File: config.mk
export PLATFORM = asap7
export DESIGN_NAME = io_fifo_port
export DESIGN_NICKNAME = d
export VERILOG_FILES = /design/src/rtl/io_fifo_pkg.sv /design/src/rtl/sync_fifo.sv /design/src/rtl/io_fifo_port.sv
export SDC_FILE = /design/constraint.sdc
export NUM_CORES = 1
export LEC_CHECK = 0
export BUFFER_PORTS_ARGS = -buffer_cell BUFx2_ASAP7_75t_R
export CAP_MARGIN = 10
export CORE_MARGIN = 1.5
export CORE_UTILIZATION = 39
export CORNER = TC
export CTS_BUF_LIST = BUFx8_ASAP7_75t_R
export DETAILED_ROUTE_END_ITERATION = 8
export PLACE_DENSITY = 0.68
export SETUP_SLACK_MARGIN = 10.0
export SYNTH_ARGS = -nofsm -noshare
export SYNTH_HDL_FRONTEND = slang
export SYNTH_SLANG_ARGS = --single-unit
File: constraint.sdc
# times in ps, capacitances in fF
create_clock -name CLK -period 510 [get_ports CLK]
set_input_delay 51 -clock CLK [delete_from_list [all_inputs] [get_ports CLK]]
set_output_delay 51 -clock CLK [all_outputs]
set_load 1 [all_outputs]
File: src/rtl/io_fifo_pkg.sv
// io_fifo_pkg
// Shared definitions for the io_fifo_port peripheral: register offsets,
// STATUS/CTRL bit positions, the bus-cycle FSM state type and a helper
// that packs the STATUS byte.
package io_fifo_pkg;

   // Register offsets within the 4-byte window
   localparam logic [1:0] OFF_DATA   = 2'd0;
   localparam logic [1:0] OFF_STATUS = 2'd1;
   localparam logic [1:0] OFF_COUNT  = 2'd2;
   localparam logic [1:0] OFF_CTRL   = 2'd3;

   // STATUS bit positions
   localparam int STS_TX_FULL  = 32'sd0;
   localparam int STS_TX_EMPTY = 32'sd1;
   localparam int STS_RX_FULL  = 32'sd2;
   localparam int STS_RX_EMPTY = 32'sd3;
   localparam int STS_TX_OVF   = 32'sd4;
   localparam int STS_RX_UDF   = 32'sd5;

   // CTRL bit positions
   localparam int CTRL_RX_IRQ_EN = 32'sd0;
   localparam int CTRL_TX_IRQ_EN = 32'sd1;
   localparam int CTRL_FLUSH     = 32'sd7;

   typedef enum logic [1:0] {
      ST_IDLE   = 2'd0,
      ST_RD_ACT = 2'd1,
      ST_WR_ACT = 2'd2
   } bus_state_t;

   function automatic logic [7:0] pack_status(input logic tx_full, input logic tx_empty,
                                              input logic rx_full, input logic rx_empty,
                                              input logic tx_ovf,  input logic rx_udf);
      logic [7:0] s;
      s               = 8'h00;
      s[STS_TX_FULL]  = tx_full;
      s[STS_TX_EMPTY] = tx_empty;
      s[STS_RX_FULL]  = rx_full;
      s[STS_RX_EMPTY] = rx_empty;
      s[STS_TX_OVF]   = tx_ovf;
      s[STS_RX_UDF]   = rx_udf;
      return s;
   endfunction

endpackage

File: src/rtl/sync_fifo.sv
// sync_fifo
// Single-clock FIFO with occupancy count. A push while full is accepted only
// when a pop happens in the same cycle; flush empties the FIFO and overrides
// any coincident push/pop.
// Ports:
//   clk, rst_n         clock, asynchronous active-low reset
//   push, pop, flush   requests (pop ignored when empty)
//   din                write data
//   count              occupancy, AW+1 bits
//   full, empty        derived from count
//   head               entry at the read pointer
module sync_fifo #(
   parameter  int DEPTH = 8,
   parameter  int W     = 8,
   localparam int AW    = $clog2(DEPTH)
) (
   input  logic          clk,
   input  logic          rst_n,
   input  logic          push,
   input  logic          pop,
   input  logic          flush,
   input  logic [W-1:0]  din,
   output logic [AW:0]   count,
   output logic          full,
   output logic          empty,
   output logic [W-1:0]  head
);

   localparam logic [AW:0] FULL_CNT = (AW+1)'(DEPTH);

   logic [W-1:0]  mem_r [DEPTH];
   logic [AW-1:0] wr_ptr_r;
   logic [AW-1:0] rd_ptr_r;
   logic [AW:0]   count_r;
   logic          do_push_s;
   logic          do_pop_s;

   assign count = count_r;
   assign full  = (count_r == FULL_CNT);
   assign empty = (count_r == '0);
   assign head  = mem_r[rd_ptr_r];

   // Qualify requests; a full FIFO still takes a push when it also pops
   always_comb begin
      do_pop_s  = pop & ~empty;
      do_push_s = push & (~full | do_pop_s);
   end

   // Pointer and occupancy tracking
   always_ff @(posedge clk or negedge rst_n) begin
      if (!rst_n) begin
         wr_ptr_r <= '0;
         rd_ptr_r <= '0;
         count_r  <= '0;
      end else if (flush) begin
         wr_ptr_r <= '0;
         rd_ptr_r <= '0;
         count_r  <= '0;
      end else begin
         if (do_push_s) wr_ptr_r <= wr_ptr_r + AW'(1'b1);
         if (do_pop_s)  rd_ptr_r <= rd_ptr_r + AW'(1'b1);
         case ({do_push_s, do_pop_s})
            2'b10:   count_r <= count_r + (AW+1)'(1'b1);
            2'b01:   count_r <= count_r - (AW+1)'(1'b1);
            default: count_r <= count_r;
         endcase
      end
   end

   // Storage array; contents after reset are irrelevant
   always_ff @(posedge clk) begin
      if (do_push_s) mem_r[wr_ptr_r] <= din;
   end

endmodule

File: src/rtl/io_fifo_port.sv
// io_fifo_port
// I/O-mapped byte FIFO peripheral for the 8088 bus. Registers at BASE+0..3:
// DATA (R pops RX, W pushes TX), STATUS, COUNT, CTRL (irq enables, flush).
// Bus accesses run through a three-state FSM that applies exactly one side
// effect per bus cycle, on the first clock that sees the strobe released.
// Optional macro IO_FIFO_IRQ_EN: enables the INTR output and the writable
// CTRL[1:0] interrupt enables; without it INTR is 0 and CTRL[1:0] read 0.
// Ports:
//   CLK, RESET_N           bus clock, asynchronous active-low reset
//   CS, IOM, ADDR          decode inputs (ADDR[15:0] compared)
//   RD_N, WR_N             bus strobes, active low
//   DATA_IN/DATA_OUT/DATA_OE  transceiver data path
//   TX_DATA/TX_VALID/TX_READY device-side TX stream
//   RX_DATA/RX_VALID/RX_READY device-side RX stream
//   INTR                   interrupt request
module io_fifo_port
   import io_fifo_pkg::*;
#(
   parameter  logic [15:0] BASE  = 16'h1C10,
   parameter  int          DEPTH = 8,
   localparam int          AW    = $clog2(DEPTH)
) (
   input  logic        CLK,
   input  logic        RESET_N,
   input  logic        CS,
   input  logic        IOM,
   input  logic [19:0] ADDR,
   input  logic        RD_N,
   input  logic        WR_N,
   input  logic [7:0]  DATA_IN,
   output logic [7:0]  DATA_OUT,
   output logic        DATA_OE,
   output logic [7:0]  TX_DATA,
   output logic        TX_VALID,
   input  logic        TX_READY,
   input  logic [7:0]  RX_DATA,
   input  logic        RX_VALID,
   output logic        RX_READY,
   output logic        INTR
);

   bus_state_t  state_r;
   logic [1:0]  off_r;
   logic [7:0]  wdata_r;
   logic        rd_empty_r;   // RX was empty when the read began
   logic        tx_ovf_r;
   logic        rx_udf_r;
   logic        rx_irq_en;
   logic        tx_irq_en;

   logic        hit_s;
   logic        tx_push_s, tx_pop_s, rx_push_s, rx_pop_s;
   logic        flush_s, ctrl_wr_s, sts_clr_s, udf_set_s;
   logic [7:0]  rdata_s;

   logic [AW:0] tx_count, rx_count;
   logic        tx_full, tx_empty, rx_full, rx_empty;
   logic [7:0]  rx_head;

   logic        unused_addr_s;
   assign unused_addr_s = ^ADDR[19:16];

   assign hit_s     = CS & IOM & (ADDR[15:2] == BASE[15:2]);
   assign tx_pop_s  = ~tx_empty & TX_READY;
   assign rx_push_s = RX_VALID & ~rx_full;
   assign TX_VALID  = ~tx_empty;
   assign RX_READY  = ~rx_full;

   sync_fifo #(.DEPTH(DEPTH), .W(8)) u_tx_fifo (
      .clk(CLK), .rst_n(RESET_N), .push(tx_push_s), .pop(tx_pop_s), .flush(flush_s),
      .din(wdata_r), .count(tx_count), .full(tx_full), .empty(tx_empty), .head(TX_DATA)
   );

   sync_fifo #(.DEPTH(DEPTH), .W(8)) u_rx_fifo (
      .clk(CLK), .rst_n(RESET_N), .push(rx_push_s), .pop(rx_pop_s), .flush(flush_s),
      .din(RX_DATA), .count(rx_count), .full(rx_full), .empty(rx_empty), .head(rx_head)
   );

   // Side-effect pulses, asserted only on the clock that closes a bus cycle
   always_comb begin
      tx_push_s = 1'b0;
      rx_pop_s  = 1'b0;
      flush_s   = 1'b0;
      ctrl_wr_s = 1'b0;
      sts_clr_s = 1'b0;
      udf_set_s = 1'b0;
      if (state_r == ST_WR_ACT && WR_N) begin
         case (off_r)
            OFF_DATA: tx_push_s = 1'b1;
            OFF_CTRL: begin
               ctrl_wr_s = 1'b1;
               flush_s   = wdata_r[CTRL_FLUSH];
            end
            default: ;
         endcase
      end else if (state_r == ST_RD_ACT && RD_N) begin
         case (off_r)
            OFF_DATA: begin
               rx_pop_s  = ~rd_empty_r;
               udf_set_s = rd_empty_r;
            end
            OFF_STATUS: sts_clr_s = 1'b1;
            default: ;
         endcase
      end else begin
         tx_push_s = 1'b0;
      end
   end

   // Read-data mux, evaluated at the entry of a read cycle
   always_comb begin
      rdata_s = 8'h00;
      case (ADDR[1:0])
         OFF_DATA:   rdata_s = rx_empty ? 8'h00 : rx_head;
         OFF_STATUS: rdata_s = pack_status(tx_full, tx_empty, rx_full, rx_empty, tx_ovf_r, rx_udf_r);
         OFF_COUNT:  rdata_s = {4'(rx_count), 4'(tx_count)};
         OFF_CTRL:   rdata_s = {6'b000000, tx_irq_en, rx_irq_en};
         default:    rdata_s = 8'h00;
      endcase
   end

   // Bus-cycle FSM with registered read data and drive enable
   always_ff @(posedge CLK or negedge RESET_N) begin
      if (!RESET_N) begin
         state_r    <= ST_IDLE;
         DATA_OE    <= 1'b0;
         DATA_OUT   <= 8'h00;
         off_r      <= 2'd0;
         wdata_r    <= 8'h00;
         rd_empty_r <= 1'b0;
      end else begin
         case (state_r)
            ST_IDLE: begin
               // both strobes low is a write, so WR_N is tested first
               if (hit_s && !WR_N) begin
                  state_r <= ST_WR_ACT;
                  off_r   <= ADDR[1:0];
                  wdata_r <= DATA_IN;
               end else if (hit_s && !RD_N) begin
                  state_r    <= ST_RD_ACT;
                  off_r      <= ADDR[1:0];
                  DATA_OUT   <= rdata_s;
                  DATA_OE    <= 1'b1;
                  rd_empty_r <= rx_empty;
               end
            end
            ST_RD_ACT: begin
               if (RD_N) begin
                  DATA_OE <= 1'b0;
                  state_r <= ST_IDLE;
               end
            end
            ST_WR_ACT: begin
               if (!WR_N) wdata_r <= DATA_IN;
               else       state_r <= ST_IDLE;
            end
            default: begin
               state_r <= ST_IDLE;
               DATA_OE <= 1'b0;
            end
         endcase
      end
   end

   // Sticky error flags; a new error in the clearing cycle wins
   always_ff @(posedge CLK or negedge RESET_N) begin
      if (!RESET_N) begin
         tx_ovf_r <= 1'b0;
         rx_udf_r <= 1'b0;
      end else begin
         if (tx_push_s && tx_full && !tx_pop_s) tx_ovf_r <= 1'b1;
         else if (sts_clr_s)                    tx_ovf_r <= 1'b0;
         if (udf_set_s)                         rx_udf_r <= 1'b1;
         else if (sts_clr_s)                    rx_udf_r <= 1'b0;
      end
   end

`ifdef IO_FIFO_IRQ_EN
   logic intr_r;
   assign INTR = intr_r;

   // Interrupt enables and registered interrupt request
   always_ff @(posedge CLK or negedge RESET_N) begin
      if (!RESET_N) begin
         rx_irq_en <= 1'b0;
         tx_irq_en <= 1'b0;
         intr_r    <= 1'b0;
      end else begin
         if (ctrl_wr_s) begin
            rx_irq_en <= wdata_r[CTRL_RX_IRQ_EN];
            tx_irq_en <= wdata_r[CTRL_TX_IRQ_EN];
         end
         intr_r <= (rx_irq_en & ~rx_empty) | (tx_irq_en & tx_empty);
      end
   end
`else
   logic unused_ctrl_s;
   assign unused_ctrl_s = ctrl_wr_s;
   assign rx_irq_en     = 1'b0;
   assign tx_irq_en     = 1'b0;
   assign INTR          = 1'b0;
`endif

endmodule

# Word level (Yosys, flattened, before mapping)
# Memory sizes are Yosys's and may differ from the RTL's.
# Index checks and enable logic that the tools add are counted.
totals:
  output_inout_bits: 20
  reg_bits: 44
  wordCells: 139
  n_memories: 2
  input_bits: 44
  ramBits: 128
memory_table:
  columns: ["memory", "words", "width", "read_ports", "rd_clocked_by_memory_dff", "wr", "line_no", "text"]
  rows:
  - ["u_rx_fifo.mem_r", 8, 8, 1, 0, 1, "sync_fifo.sv:31", "logic [W-1:0] mem_r [DEPTH];"]
  - ["u_tx_fifo.mem_r", 8, 8, 1, 0, 1, "sync_fifo.sv:31", null]
classes:
  n_mux: 48
  n_reduce_logical: 29
  n_addsub: 8
  eq_ne: 21
  bitwise_logic: 17
ops:
  columns: ["cell", "count"]
  rows:
  - ["8-bit case mux with 4 select lines", 1]
  - ["3-bit 2-to-1 mux", 8]
  - ["8-bit 2-to-1 mux", 3]
  - ["1-bit 2-to-1 mux", 23]
  - ["4-bit case mux with 2 select lines", 2]
  - ["8-bit case mux with 2 select lines", 1]
  - ["2-bit nonzero test", 8]
  - ["14-bit by 11-bit equality test with 1-bit output (second input constant)", 1]
  - ["3-bit by 1-bit adder with 3-bit output (second input constant)", 4]
  - ["2-bit equality test (second input constant)", 6]
  - ["2-bit 2-to-1 mux", 6]
  - ["2-bit != test (second input constant)", 6]
  - ["2-bit by 1-bit equality test with 1-bit output (second input constant)", 5]
  - ["3-bit AND reduction", 3]
  - ["4-bit by 1-bit adder with 4-bit output (second input constant)", 2]
  - ["1-bit bitwise AND", 8]
  - ["4-bit equality test (second input constant)", 2]
  - ["4-bit zero test", 2]
  - ["4-bit 2-to-1 mux", 2]
  - ["4-bit by 1-bit subtractor with 4-bit output (second input constant)", 2]
  - ["1-bit inverter", 7]
  - ["1-bit logical AND", 6]
  - ["2-bit zero test", 3]
  - ["2-bit case mux with 3 select lines", 1]
  - ["other kinds (7)", 11]

# Depth between registers and ports, before layout
# Gate-level depths: netlist of run 1.
depth:
  ltp_word: 10
  ltp_mapped: 9
  mapped_depth_nobuf: 8

# Cells and area by module
# Synthesis of run 1 repeated with hierarchy kept, for this count alone.
unflattened:
  cells_unflattened: 1095
  hier_area_um2: 138.714
by_module_without_submodules:
  columns: ["module", "cells_each", "area_per_inst_um2", "n_inst"]
  rows:
  - ["sync_fifo", 450, 55.987, 2]
  - ["io_fifo_port", 195, 26.740, 1]

# Least setup slack after synthesis of run 1
# OpenSTA, ideal clock, no wires.
synth_path:
  path_kind: "reg-to-reg"
  start: "register u_rx_fifo.count_r[0], in the netlist u_rx_fifo.count[0]"
  end: "register u_rx_fifo.count_r[2], in the netlist u_rx_fifo.count[2]"
  arrival_ps: 320.4
  synth_period_minus_slack_ps: 339.2
  setup_ps: 18.8
  required_ps: 491.2
  path_stages_with_launch: 10
  slack_ps: 170.8
  cell_sequence: "DFFASRHQNx1 -> BUFx4f -> AND4x1 -> OR5x1 -> BUFx3 -> OR2x2 -> FAx1 -> OR3x1 -> AND3x1 -> OA21x2"
synth_via:
  elab_chain_cells: 8
synth_lines:
  columns: ["element", "line_no", "text"]
  rows:
  - ["start: declaration", "sync_fifo.sv:34", "logic [AW:0] count_r;"]
  - ["start signal: assignment", "sync_fifo.sv:63", "2'b10: count_r <= count_r + (AW+1)'(1'b1);"]
  - ["start signal: assignment", "sync_fifo.sv:64", "2'b01: count_r <= count_r - (AW+1)'(1'b1);"]
  - ["start signal: assignment", "sync_fifo.sv:65", "default: count_r <= count_r;"]
  - ["4-bit zero test", "sync_fifo.sv:40", "assign empty = (count_r == '0);"]
  - ["1-bit inverter", "sync_fifo.sv:45", "do_pop_s = pop & ~empty;"]
  - ["1-bit bitwise AND", "sync_fifo.sv:45", null]
  - ["1-bit bitwise OR", "sync_fifo.sv:46", "do_push_s = push & (~full | do_pop_s);"]
  - ["1-bit bitwise AND", "sync_fifo.sv:46", null]
  - ["2-bit by 1-bit equality test with 1-bit output / 2-bit equality test (equally long branches)", "sync_fifo.sv:62", "case ({do_push_s, do_pop_s})"]
  - ["4-bit case mux with 2 select lines", "sync_fifo.sv:62", null]
  - ["4-bit 2-to-1 mux", "sync_fifo.sv:55", "end else if (flush) begin"]
# Several ways; a longest one is shown, not always the timed one.
# A chain may end at the register's enable or synchronous reset.

# Final worst setup path of run 1
layout_path:
  start: "register u_tx_fifo.rd_ptr_r[0]"
  end: "output TX_DATA[4]"
layout_via:
  elab_chain_cells: 1
layout_lines:
  columns: ["element", "line_no", "text"]
  rows:
  - ["start: declaration", "sync_fifo.sv:33", "logic [AW-1:0] rd_ptr_r;"]
  - ["start signal: assignment", "sync_fifo.sv:61", "if (do_pop_s) rd_ptr_r <= rd_ptr_r + AW'(1'b1);"]
  - ["memory 8 x 8 bit", null, null]
  - ["end: declaration", "io_fifo_port.sv:33", "output logic [7:0] TX_DATA,"]
# No other way between the ends.

==> results of run 1 <==
-- sequential cells by signal, indices dropped and copies added, names as in the netlist, 2 cells and up --
name / cells
u_rx_fifo.wr_ptr_r: 3
u_tx_fifo.count: 4
off_r: 2
u_rx_fifo.rd_ptr_r: 3
u_tx_fifo.wr_ptr_r: 3
wdata_r: 8
state_r: 2
u_rx_fifo.mem_r: 64
u_tx_fifo.mem_r: 64
DATA_OUT: 8
u_tx_fifo.rd_ptr_r: 3
u_rx_fifo.count: 4
-- kinds of logic (layout without fill, tap and decap cells) --
family,count (synthesis),in the layout,share of synthesized area (%)
simple gates,322,322,23.53
flops,172,172,43.29
other cells,2,45,0.07013
xor+xnor,10,10,1.309
fa+ha+maj,2,2,0.3273
buf+inv,150,178,8.439
compound gates,278,278,23.04
-- worst reg2reg max path: cells and delay by family, from the launching register on --
kind | cells | stage delay, ps
and+or+nand+nor | 5 | 206
DFF | 1 | 95
adders and majority gates | 1 | 31
AOI/OAI and AO/OA | 1 | 22
-- placed cells by master, fill, tap and decap left out, types with 17 or more instances in the layout --
cell / instances
INVx1: 85
AO21x1: 101
TIEHIx1: 44
AND2x2: 41
DFFASRHQNx1: 44
BUFx2: 58
DFFHQNx1: 128
OA21x2: 97
AND3x1: 25
NAND2x1: 119
OR3x1: 24
NOR2x1: 58
OA211x2: 44
BUFx8: 17
-- metal layers --
| metal | track usage (%) | up-vias | share of wire [%] |
|---|---|---|---|
| M7 | 0 | - | 0 |
| M6 | 0 | 0 | 0 |
| M5 | 1.666 | 0 | 3.5 |
| M4 | 1.871 | 62 | 6.9 |
| M3 | 13.18 | 347 | 50 |
| M2 | 14.23 | 4437 | 40 |
| M1 | - | 3215 | - |
-- path summary, 6_finish.rpt --
check	start	end	cells after the start
setup / recovery	u_tx_fifo.rd_ptr_r[0]	TX_DATA[4]	6
hold / removal	RESET_N	wdata_r[5]	1
setup reg to reg	u_rx_fifo.count[0]	u_rx_fifo.count[2]	7
hold reg to reg	DATA_OUT[2]	DATA_OUT[2]	1
max in group asynchronous	RESET_N	u_tx_fifo.rd_ptr_r[2]	1
min in group CLK	ADDR[1]	off_r[1]	2
-- where the power goes --
group,switching [W],internal [W],total (W)
Sequential,0.0000919,0.000542,0.000634
Clock,0.000166,0.000132,0.000298
Combinational,0.000215,0.000293,0.000508
Total,0.000473,0.000966,0.00144
-- per-stage QoR --
| stage | cell area [um2] | hold slack [ps] | std cells |
|---|---|---|---|
| final | 133.6 | 13.29 | 1137 |
| after global routing | 133.6 | 9.603 | 1137 |
| after CTS | 133.6 | 11.42 | 1137 |
| after detailed placement | 128.2 | 57.03 | 1105 |
| after global placement | 128.2 | 57.05 | 1105 |
| after floorplan | 126.6 | 29.84 | 979 |
-- cells in the mapped netlist (all sizes together), types with 7 or more instances --
| library cell | instances | share of area [%] |
|---|---|---|
| OA211 | 44 | 4.1 |
| AOI21 | 7 | 0.65 |
| XNOR2 | 10 | 1.3 |
| OA21 | 97 | 7.9 |
| OR5 | 9 | 0.84 |
| AO21 | 101 | 7.1 |
| AO221 | 8 | 0.94 |
| AND3 | 25 | 1.8 |
| BUF | 65 | 5.5 |
| DFFHQN | 128 | 30 |
| OAI21 | 12 | 1.1 |
| NOR2 | 58 | 4.1 |
| INV | 85 | 3.0 |
| OR3 | 25 | 1.8 |
| NAND2 | 121 | 8.6 |
| OR2 | 14 | 0.98 |
| AND4 | 10 | 0.82 |
| DFFASRHQN | 44 | 13 |
| AND2 | 41 | 2.9 |
| OR4 | 9 | 0.74 |
-- cell type report --
type | count | area (um2) | share of cell area [%]
tie | 45 | 1.968 | 1.474
inverter | 85 | 3.718 | 2.784
timing repair buffer | 61 | 4.549 | 3.406
clock buffer | 17 | 2.974 | 2.227
sequential | 172 | 54.00 | 40.44
clock inverter | 15 | 2.420 | 1.812
multi-input combinational | 612 | 60.13 | 45.02
tap | 130 | 3.791 | 2.838
==> impl_metrics.py, run 1 <==
metrics = {
    "synthesis": {
        "yosysSeqAreaShare_pct": 43.29,
        "syn_area_um2": 124.7,
        "synth_cell_types": 36,
        "avgSynthCellArea_um2": 0.1333,
        "synth-main-ff-cell": "DFFHQNx1",
        "synthCells": 936,
        "ys_async_sr_fraction_pct": 25.58,
        "synth_warnings": 1,
        "synth_seq_cells": 172,
    },
    "die": {
        "initial_utilization_pct": 39.89,
        "ioPinCount": 64,
        "core_um2": 312.7,
        "fp-row-count": 65,
        "dieArea_um2": 436.1,
        "die_y_um": 20.88,
        "die_w_um": 20.88,
    },
    "timing": {
        "setup_viol_count_final": 0,
        "fmax_mhz": 2486,
        "relSlewSlack_pct": 36.12,
        "finalCriticalPeriod_ps": 402.3,
        "rsz0062_at_grt": "no",
        "max_slew.worst_pin.slew_ps": 204.4,
        "finalSetupTns_ps": 0,
        "post-route-period-util_pct": 78.88,
        "hold_violations": 0,
        "fin_skew_ps": 6.454,
        "setup_ws_ps": 107.7,
        "slew_viol_final": 0,
    },
    "power": {
        "finalPower_w": 0.001439,
        "power.leakage_nw": 112.0,
        "power_density_mw_per_mm2": 10780,
        "ir_worst_vdd_uv": 3080,
    },
    "routing": {
        "drt-initial-drc-count": 276,
        "postRouteAntennaNets": 0,
        "drc_errors": 0,
        "m2_length_um": 902,
        "wirelength_um": 2261,
        "wl_per_cell_um": 1.989,
        "firstDrtPassIters": 3,
        "num_vias": 8061,
        "wl_m3_um": 1123,
        "vias_per_cell": 7.090,
        "wl_m4_um": 155,
    },
    "worst_setup_path": {
        "r2r_slack_ps": 137,
        "startpoint_type": "register",
        "crit_path_end_kind": "output port",
        "cp_max_fo": 31,
        "crit_path_max_incr_delay_ps": 105,
        "arrival_ps": 351,
        "crit_family": "flip-flops",
        "cp.required_ps": 459,
        "crit_buf_inv": 2,
        "cpMaxStageDelayCell": "DFFASRHQNx1",
        "crit_type": "reg2out",
        "crit_chain": "BUFx6f, NAND2x1, OA211x2, OR3x1, OA21x2, BUFx2",
    },
    "final_layout": {
        "fin_nets": 1040,
        "syn_to_final_growth_pct": 7.060,
        "utilization_pct": 42.70,
        "fillers": 1510,
        "drive_above_1_share_pct": 29.99,
        "n_antenna_cell": 0,
    },
    "clock_network": {
        "cts_hold_buf": 0,
        "cts_buffers": 17,
        "path_clk_slew_ps": 21,
        "cts_buffer_depth": 2,
        "post_cts_resized": 0,
        "postCtsSetupBuffers": 0,
        "htree_levels": 4,
        "cts_tree": "built",
        "clock_latency_ps": 67,
        "root_buffer": "BUFx8",
        "cts_sinks": 172,
    },
    "run": {
        "max_cap_violations": 0,
    },
    "status": {
        "status": "finished clean",
    },
    "global_routing": {
        "grt_pass1_vias": 7293,
        "track_usage_pct": 6.378,
        "grt.overflow.total": 0,
        "grt_max_degree": 45,
        "grt_first_pass_wirelength_um": 3606,
    },
    "placed_design": {
        "place.port_buffers": 58,
        "post-place-ws_ps": 142.6,
        "hpwl_um": 1550,
        "gp_congestion": 0.5450,
    },
    "hold_path": {
        "holdCritPathClass": "in2async",
    },
}
No activity file was read; power rests on OpenSTA's default activity.
==> run 2, diff against run 1 <==
--- a/config.mk
+++ b/config.mk
@@ -5,6 +5,7 @@
 export SDC_FILE = /design/constraint.sdc
 export NUM_CORES = 1
 export LEC_CHECK = 0
+export ABC_AREA = 1
 export BUFFER_PORTS_ARGS = -buffer_cell BUFx2_ASAP7_75t_R
 export CAP_MARGIN = 10
 export CORE_MARGIN = 1.5
@@ -12,7 +13,7 @@
 export CORNER = TC
 export CTS_BUF_LIST = BUFx8_ASAP7_75t_R
 export DETAILED_ROUTE_END_ITERATION = 8
-export PLACE_DENSITY = 0.68
+export PLACE_DENSITY = 0.67
 export SETUP_SLACK_MARGIN = 10.0
 export SYNTH_ARGS = -nofsm -noshare
 export SYNTH_HDL_FRONTEND = slang
==> constraint.sdc (replaced) <==
# times in ps, capacitances in fF
create_clock -name CLK -period 420 [get_ports CLK]
set_input_delay 42 -clock CLK [delete_from_list [all_inputs] [get_ports CLK]]
set_output_delay 42 -clock CLK [all_outputs]
set_load 1 [all_outputs]
==> run 2 against run 1 <==
Compared with the run above: routed wire length grew 13%; highest routed layer unchanged; design area grew 7.1%; critical path type unchanged; clock power grew 19%; largest cell class unchanged.
==> impl_metrics.py, run 2 <==
metrics = {
    "status": {
        "status": "finished clean",
    },
    "timing": {
        "whs_ps": 7.209,
        "slew_viol_final": 0,
        "finalCriticalPeriod_ps": 376.4,
        "max_slew.worst_pin.slew_ps": 208.6,
        "fin_skew_ps": 6.444,
        "setup_ws_ps": 43.57,
        "setup_viol_count_final": 0,
        "rsz0062_at_grt": "no",
        "relSlewSlack_pct": 34.81,
        "post-route-period-util_pct": 89.63,
        "finalSetupTns_ps": 0,
        "fmax_mhz": 2657,
        "hold_violations": 0,
    },
    "final_layout": {
        "layout_common_cells": "NAND2x1 (153), DFFHQNx1 (128), INVx1 (108)",
        "fillers": 1649,
        "layout_commonest_cell": "NAND2x1",
        "drive_above_1_share_pct": 20.07,
        "fin_nets": 1134,
        "reg.largest.list": "u_rx_fifo.mem_r (64), u_tx_fifo.mem_r (64)",
        "n_antenna_cell": 0,
        "seqCellArea_um2": 54.00,
        "multi_input_area_um2": 67.67,
        "syn_to_final_growth_pct": 8.466,
    },
    "power": {
        "p_seq_share_pct": 43.1,
        "ir_worst_vdd_uv": 3687,
        "finalPower_w": 0.001698,
        "power_density_mw_per_mm2": 11870,
        "combPwrFrac_pct": 36.0,
        "power.leakage_nw": 117.3,
        "power.internal_w": 0.001107,
        "switching_share_pct": 34.81,
        "pwr-share-clk_pct": 20.9,
        "power.switching_w": 0.0005911,
    },
    "clock_network": {
        "postCtsSetupBuffers": 0,
        "cts_sinks": 172,
        "root_buffer": "BUFx8",
        "htree_levels": 4,
        "clock_latency_ps": 67,
        "path_clk_slew_ps": 20,
        "cts_buffers": 17,
        "cts_buffer_depth": 2,
        "cts_tree": "built",
    },
    "routing": {
        "postRouteAntennaNets": 0,
        "vias_per_cell": 7.131,
        "drc_errors": 0,
        "wirelength_um": 2562,
        "drt-initial-drc-count": 203,
        "num_vias": 8807,
        "firstDrtPassIters": 4,
        "wl_m4_um": 217,
        "wl_m3_um": 1242,
        "wl_per_cell_um": 2.074,
        "m2_length_um": 1043,
    },
    "hold_path": {
        "holdCritPathClass": "in2async",
    },
    "global_routing": {
        "busiest_layer": "M2",
        "use_m3_pct": 13.47,
        "grt_util_m4_pct": 1.851,
        "grt_max_degree": 45,
        "grt.overflow.total": 0,
        "track_usage_pct": 6.832,
        "grt_first_pass_wirelength_um": 4067,
        "use_m2_pct": 16.42,
        "grt_pass1_vias": 8105,
    },
    "worst_setup_path": {
        "crit_type": "reg2out",
        "cpMaxStageDelayCell": "DFFASRHQNx1",
        "arrival_ps": 334,
        "crit_buf_inv": 3,
        "cp.required_ps": 378,
        "startpoint_type": "register",
        "crit_path_end_kind": "output port",
        "crit_chain": "BUFx3, INVx1, NOR2x1, AO221x1, OA22x2, BUFx2",
        "crit_path_max_incr_delay_ps": 57,
        "crit_family": "buffers and inverters",
        "cp_max_fo": 19,
    },
    "synthesis": {
        "ys_async_sr_fraction_pct": 25.58,
        "synth-main-ff-cell": "DFFHQNx1",
        "synthTopCellsByArea": "DFFHQNx1 (28%), DFFASRHQNx1 (13%), NAND2x1 (10%), AOI21x1 (6.1%), OA21x2 (5.6%)",
        "avgSynthCellArea_um2": 0.1311,
        "synth_warnings": 1,
        "yosysSeqAreaShare_pct": 40.94,
        "yosys-top-cells-count": "NAND2x1 (153), DFFHQNx1 (128), INVx1 (108)",
        "yosys.cell_count.top_type": "NAND2x1",
        "syn_area_um2": 131.9,
        "yosysTopAreaCell": "DFFHQNx1",
        "synth_top_area_share_pct": 28.29,
        "synthCells": 1006,
        "synth_cell_types": 38,
        "synth_seq_cells": 172,
    },
    "die": {
        "die_w_um": 21.39,
        "dieArea_um2": 457.6,
        "core_um2": 332.1,
        "fp-row-count": 67,
        "initial_utilization_pct": 39.72,
        "die_y_um": 21.39,
        "ioPinCount": 64,
    },
    "placed_design": {
        "gp_congestion": 0.5398,
        "hpwl_um": 1813,
        "post-place-ws_ps": 48.76,
        "place.port_buffers": 58,
    },
    "run": {
        "max_cap_violations": 0,
    },
}
-- run 2: cell type report --
| type | instances | share of cell area [%] |
|---|---|---|
| clock buffers | 17 | 2.079 |
| clock inverters | 15 | 1.141 |
| inverters | 113 | 3.546 |
| multi-input cells | 661 | 47.29 |
| flip-flops and latches | 172 | 37.74 |
| well taps | 134 | 2.731 |
| tie cells | 45 | 1.376 |
| repair buffers | 78 | 4.096 |
-- run 2: cells by family after synthesis --
kind of cell             count (synthesis)  synth area share (%)
flip-flops                             172                 40.94
AND/OR/NAND/NOR                        340                 24.19
AO/OA/AOI/OAI                          315                 26.30
XOR/XNOR                                 4                0.4863
buffers and inverters                  171                 7.703
other                                    2               0.06631
adder cells (fa/ha/maj)                  2                0.3095
-- run 2: timing repair --
item,in CTS,in global routing
endpoints found under the hold margin,8,0
gates resized for setup,0,0
setup endpoints to repair,0,0
hold buffers,8,0
-- run 2: layer usage --
metal	part of all wire [%]	up-vias
M1	-	3490
M2	41	4844
M3	48	425
M4	8.5	48
M5	2.3	0
M6	0	0
M7	0	-
-- run 2: worst paths after layout --
check                                      start                    end  slack [ps]  depth (start not counted)
max                        u_tx_fifo.rd_ptr_r[0]             TX_DATA[7]          44                          6
min                                      RESET_N     u_rx_fifo.count[0]           7                          1
max reg2reg                           state_r[0]  u_tx_fifo.mem_r[3][6]          45                          8
min reg2reg                u_tx_fifo.mem_r[1][3]  u_tx_fifo.mem_r[1][3]          54                          1
max in group asynchronous                RESET_N             wdata_r[6]         359                          1
min in group CLK                      DATA_IN[4]             wdata_r[4]           7                          4
-- run 2: power by group through the flow --
stage / logic [W] / registers (W) / clock network, W
after floorplan: 0.000536 / 0.000738 / 0
after detailed placement: 0.000612 / 0.000748 / 0
final: 0.000611 / 0.000732 / 0.000355
after global routing: 0.000646 / 0.000739 / 0.000372
after global placement: 0.000608 / 0.000748 / 0
after CTS: 0.000616 / 0.000732 / 0.000358
-- run 2: worst reg2reg max path, stage delays in order (launching register included) --
cell and delay, ps:
DFFASRHQNx1 91, INVx4 22, NOR2x2 19, NAND3x2 27, NOR2x2 32, NAND2x1 58
NOR2x1 59, AO21x1 40, NAND2x1 12
-- run 2: metrics by stage --
| step | util (%) | area [um2] | instances |
|---|---|---|---|
| after floorplan | - | 133.8 | 1049 |
| after detailed placement | 41.52 | 137.9 | 1195 |
| after global routing | 43.08 | 143.1 | 1235 |
| final | 43.08 | 143.1 | 1235 |
| after CTS | 43.08 | 143.1 | 1235 |
| after global placement | 41.52 | 137.9 | 1195 |
==> run 3, diff against run 2 <==
--- a/config.mk
+++ b/config.mk
@@ -6,14 +6,13 @@
 export NUM_CORES = 1
 export LEC_CHECK = 0
 export ABC_AREA = 1
-export BUFFER_PORTS_ARGS = -buffer_cell BUFx2_ASAP7_75t_R
+export BUFFER_PORTS_ARGS = -buffer_cell BUFx4_ASAP7_75t_R
 export CAP_MARGIN = 10
 export CORE_MARGIN = 1.5
 export CORE_UTILIZATION = 39
 export CORNER = TC
-export CTS_BUF_LIST = BUFx8_ASAP7_75t_R
 export DETAILED_ROUTE_END_ITERATION = 8
-export PLACE_DENSITY = 0.67
+export PLACE_DENSITY = 0.69
 export SETUP_SLACK_MARGIN = 10.0
 export SYNTH_ARGS = -nofsm -noshare
 export SYNTH_HDL_FRONTEND = slang
==> constraint.sdc (replaced) <==
# times in ps, capacitances in fF
create_clock -name CLK -period 310 [get_ports CLK]
set_input_delay 31 -clock CLK [delete_from_list [all_inputs] [get_ports CLK]]
set_output_delay 31 -clock CLK [all_outputs]
set_load 1 [all_outputs]
==> run 3 against run 2 <==
Compared with the run above: the run now ends with negative setup slack unresolved; combinational power is 65% higher; routed wire length rose by 5.4%; critical path type unchanged; largest power group is now combinational cells; non-clock buffer count increased by 96; flip-flop and latch count did not move; sequential power grew 33%; die area did not move; power grew 55%; clock power is 83% higher; via count grew 6.0%; final cell count rose by 7.9%; sequential share of layout area is 3.2 points lower.
==> impl_metrics.py, run 3 (synthesis results as in run 2) <==
metrics = {
    "status": {
        "status": "finished with violations",
        "violations": "negative setup slack",
    },
    "final_layout": {
        "fin_nets": 1231,
        "final_area_um2": 156.5,
        "layout_commonest_cell": "NAND2x1",
        "layout_common_cells": "NAND2x1 (151), DFFHQNx1 (128), INVx1 (103)",
        "reg.largest.list": "u_rx_fifo.mem_r (64), u_tx_fifo.mem_r (64)",
        "drive_above_1_share_pct": 27.63,
        "layoutNonFillerInstCount": 1332,
        "syn_to_final_growth_pct": 18.64,
        "n_antenna_cell": 0,
    },
    "timing": {
        "finalCriticalPeriod_ps": 331.9,
        "setup_ws_ps": -21.88,
        "finalSetupTns_ps": -156.3,
        "post-route-period-util_pct": 107.1,
        "fin_skew_ps": 8.084,
        "max_slew.worst_pin.slew_ps": 214.1,
        "setup_viol_count_final": 8,
        "relSlewSlack_pct": 33.09,
        "rsz0062_at_grt": "yes",
        "slew_viol_final": 0,
        "hold_violations": 0,
        "fmax_mhz": 3013,
    },
    "hold_path": {
        "holdCritPathClass": "in2reg",
    },
    "global_routing": {
        "grt_pass1_vias": 8294,
        "use_m3_pct": 14.27,
        "use_m2_pct": 17.32,
        "busiest_layer": "M2",
        "grt.overflow.total": 0,
        "grt_first_pass_wirelength_um": 4237,
        "grt_max_degree": 45,
        "grt_util_m4_pct": 1.690,
        "track_usage_pct": 7.175,
    },
    "worst_setup_path": {
        "crit_type": "reg2out",
        "crit_chain": "INVx2, NOR2x2, BUFx6f, AO221x1, OA22x2, BUFx6f",
        "cp-endpoint": "TX_DATA[4]",
        "cp.required_ps": 279,
        "crit_path_end_kind": "output port",
        "cpMostUsedCell": "BUFx6f",
        "reg2reg_to": "u_rx_fifo.mem_r[3][1]",
        "startpoint_type": "register",
        "cpMaxStageDelayCell": "DFFASRHQNx1",
        "r2r_cells": 9,
        "arrival_ps": 301,
        "cp_max_fo": 8,
        "r2r_slack_ps": 20,
        "worstReg2RegStart": "u_rx_fifo.count[0]",
        "crit_start": "u_tx_fifo.rd_ptr_r[0]",
        "crit_path_max_incr_delay_ps": 70,
    },
    "die": {
        "dieArea_um2": 457.6,
        "ioPinCount": 64,
        "core_um2": 332.1,
        "fp-row-count": 67,
        "initial_utilization_pct": 39.72,
        "die_y_um": 21.39,
        "die_w_um": 21.39,
    },
    "clock_network": {
        "cts_sinks": 172,
        "cts_buffer_depth": 2,
        "path_clk_slew_ps": 18,
        "cts_buffers": 17,
        "clock_latency_ps": 88,
        "cts_tree": "built",
        "root_buffer": "BUFx4",
        "htree_levels": 4,
    },
    "placed_design": {
        "dp_cells": 1234,
        "place.port_buffers": 58,
        "gp_congestion": 0.5417,
        "hpwl_um": 1875,
        "place_area_um2": 143.7,
        "post-place-ws_ps": -6.770,
    },
    "routing": {
        "firstDrtPassIters": 4,
        "postRouteAntennaNets": 0,
        "wirelength_um": 2700,
        "m2_length_um": 1095,
        "drt-initial-drc-count": 215,
        "num_vias": 9335,
        "wl_per_cell_um": 2.027,
        "wl_m3_um": 1334,
        "drc_errors": 0,
        "vias_per_cell": 7.008,
        "wl_m4_um": 209,
    },
    "power": {
        "power.leakage_nw": 140.8,
        "power_density_mw_per_mm2": 16840,
        "finalPower_w": 0.002635,
        "ir_worst_vdd_uv": 7105,
    },
    "run": {
        "max_cap_violations": 0,
    },
}
run 3: cell count changes in the layout (fill, tap and decap cells not counted), moves of 5 or more:
| cell | delta |
|---|---|
| BUFx4 | +51 |
| NOR2x1 | -5 |
| BUFx3 | +37 |
| BUFx6f | +24 |
| BUFx8 | -17 |
| BUFx2 | -17 |
| NOR2x2 | +6 |
| INVx4 | -5 |
| INVx1 | -5 |
| BUFx10 | +20 |
run 3: routing by layer:
layer | share of wire (%) | vias to the layer above
M5 | 2.3 | 0
M6 | 0 | 0
M7 | 0 | -
M2 | 41 | 5162
M4 | 7.7 | 58
M3 | 49 | 430
M1 | - | 3685
run 3: cell type report:
cell class                 instances  area (um2)
sequential                       172       54.00
tie                               45       1.968
multi-input combinational        662       68.29
inverter                         113       5.161
timing repair buffer             174       16.78
fill                            1608       175.6
clock buffer                      25       5.526
tap                              134       3.907
clock inverter                     7      0.8748
run 3: timing repair:
item	4_1_cts	5_1_grt
endpoints found under the hold margin	122	9
resized for setup	31	7
setup endpoints to repair	37	55
setup buffers	6	8
hold buffers	40	9
cloned	3	0
pin swaps	18	18
run 3: per-stage QoR:
stage               hold WS, ps  util, %
finish                    5.724    47.12
global route              4.226    47.12
CTS                      0.1602    46.60
detailed placement        54.02    43.27
global placement          53.57    43.27
floorplan                 9.837        -
run 3: worst max-delay path, delay by kind of cell (launching register included):
family / cells / cell delay [ps]
AOI/OAI and AO/OA: 2 / 63
and+or+nand+nor: 1 / 17
buffers and inverters: 3 / 61
DFF: 1 / 70
run 3: how the worst min path moves through the flow:
| stage | startpoint | endpoint | slack [ps] | cells after the start |
|---|---|---|---|---|
| global placement | u_tx_fifo.mem_r[5][5] | u_tx_fifo.mem_r[5][5] | 54 | 1 |
| CTS | WR_N | tx_ovf_r | 0.2 | 3 |
| finish | RD_N | off_r[1] | 6 | 4 |
| detailed placement | u_tx_fifo.mem_r[5][1] | u_tx_fifo.mem_r[5][1] | 54 | 1 |
| floorplan | RESET_N | DATA_OE | 10 | 0 |
| global route | TX_READY | tx_ovf_r | 4 | 4 |
run 3: power breakdown:
group	internal (W)	switching, W
sequential	0.000871	0.000105
combinational	0.000536	0.000471
clock	0.000386	0.000265
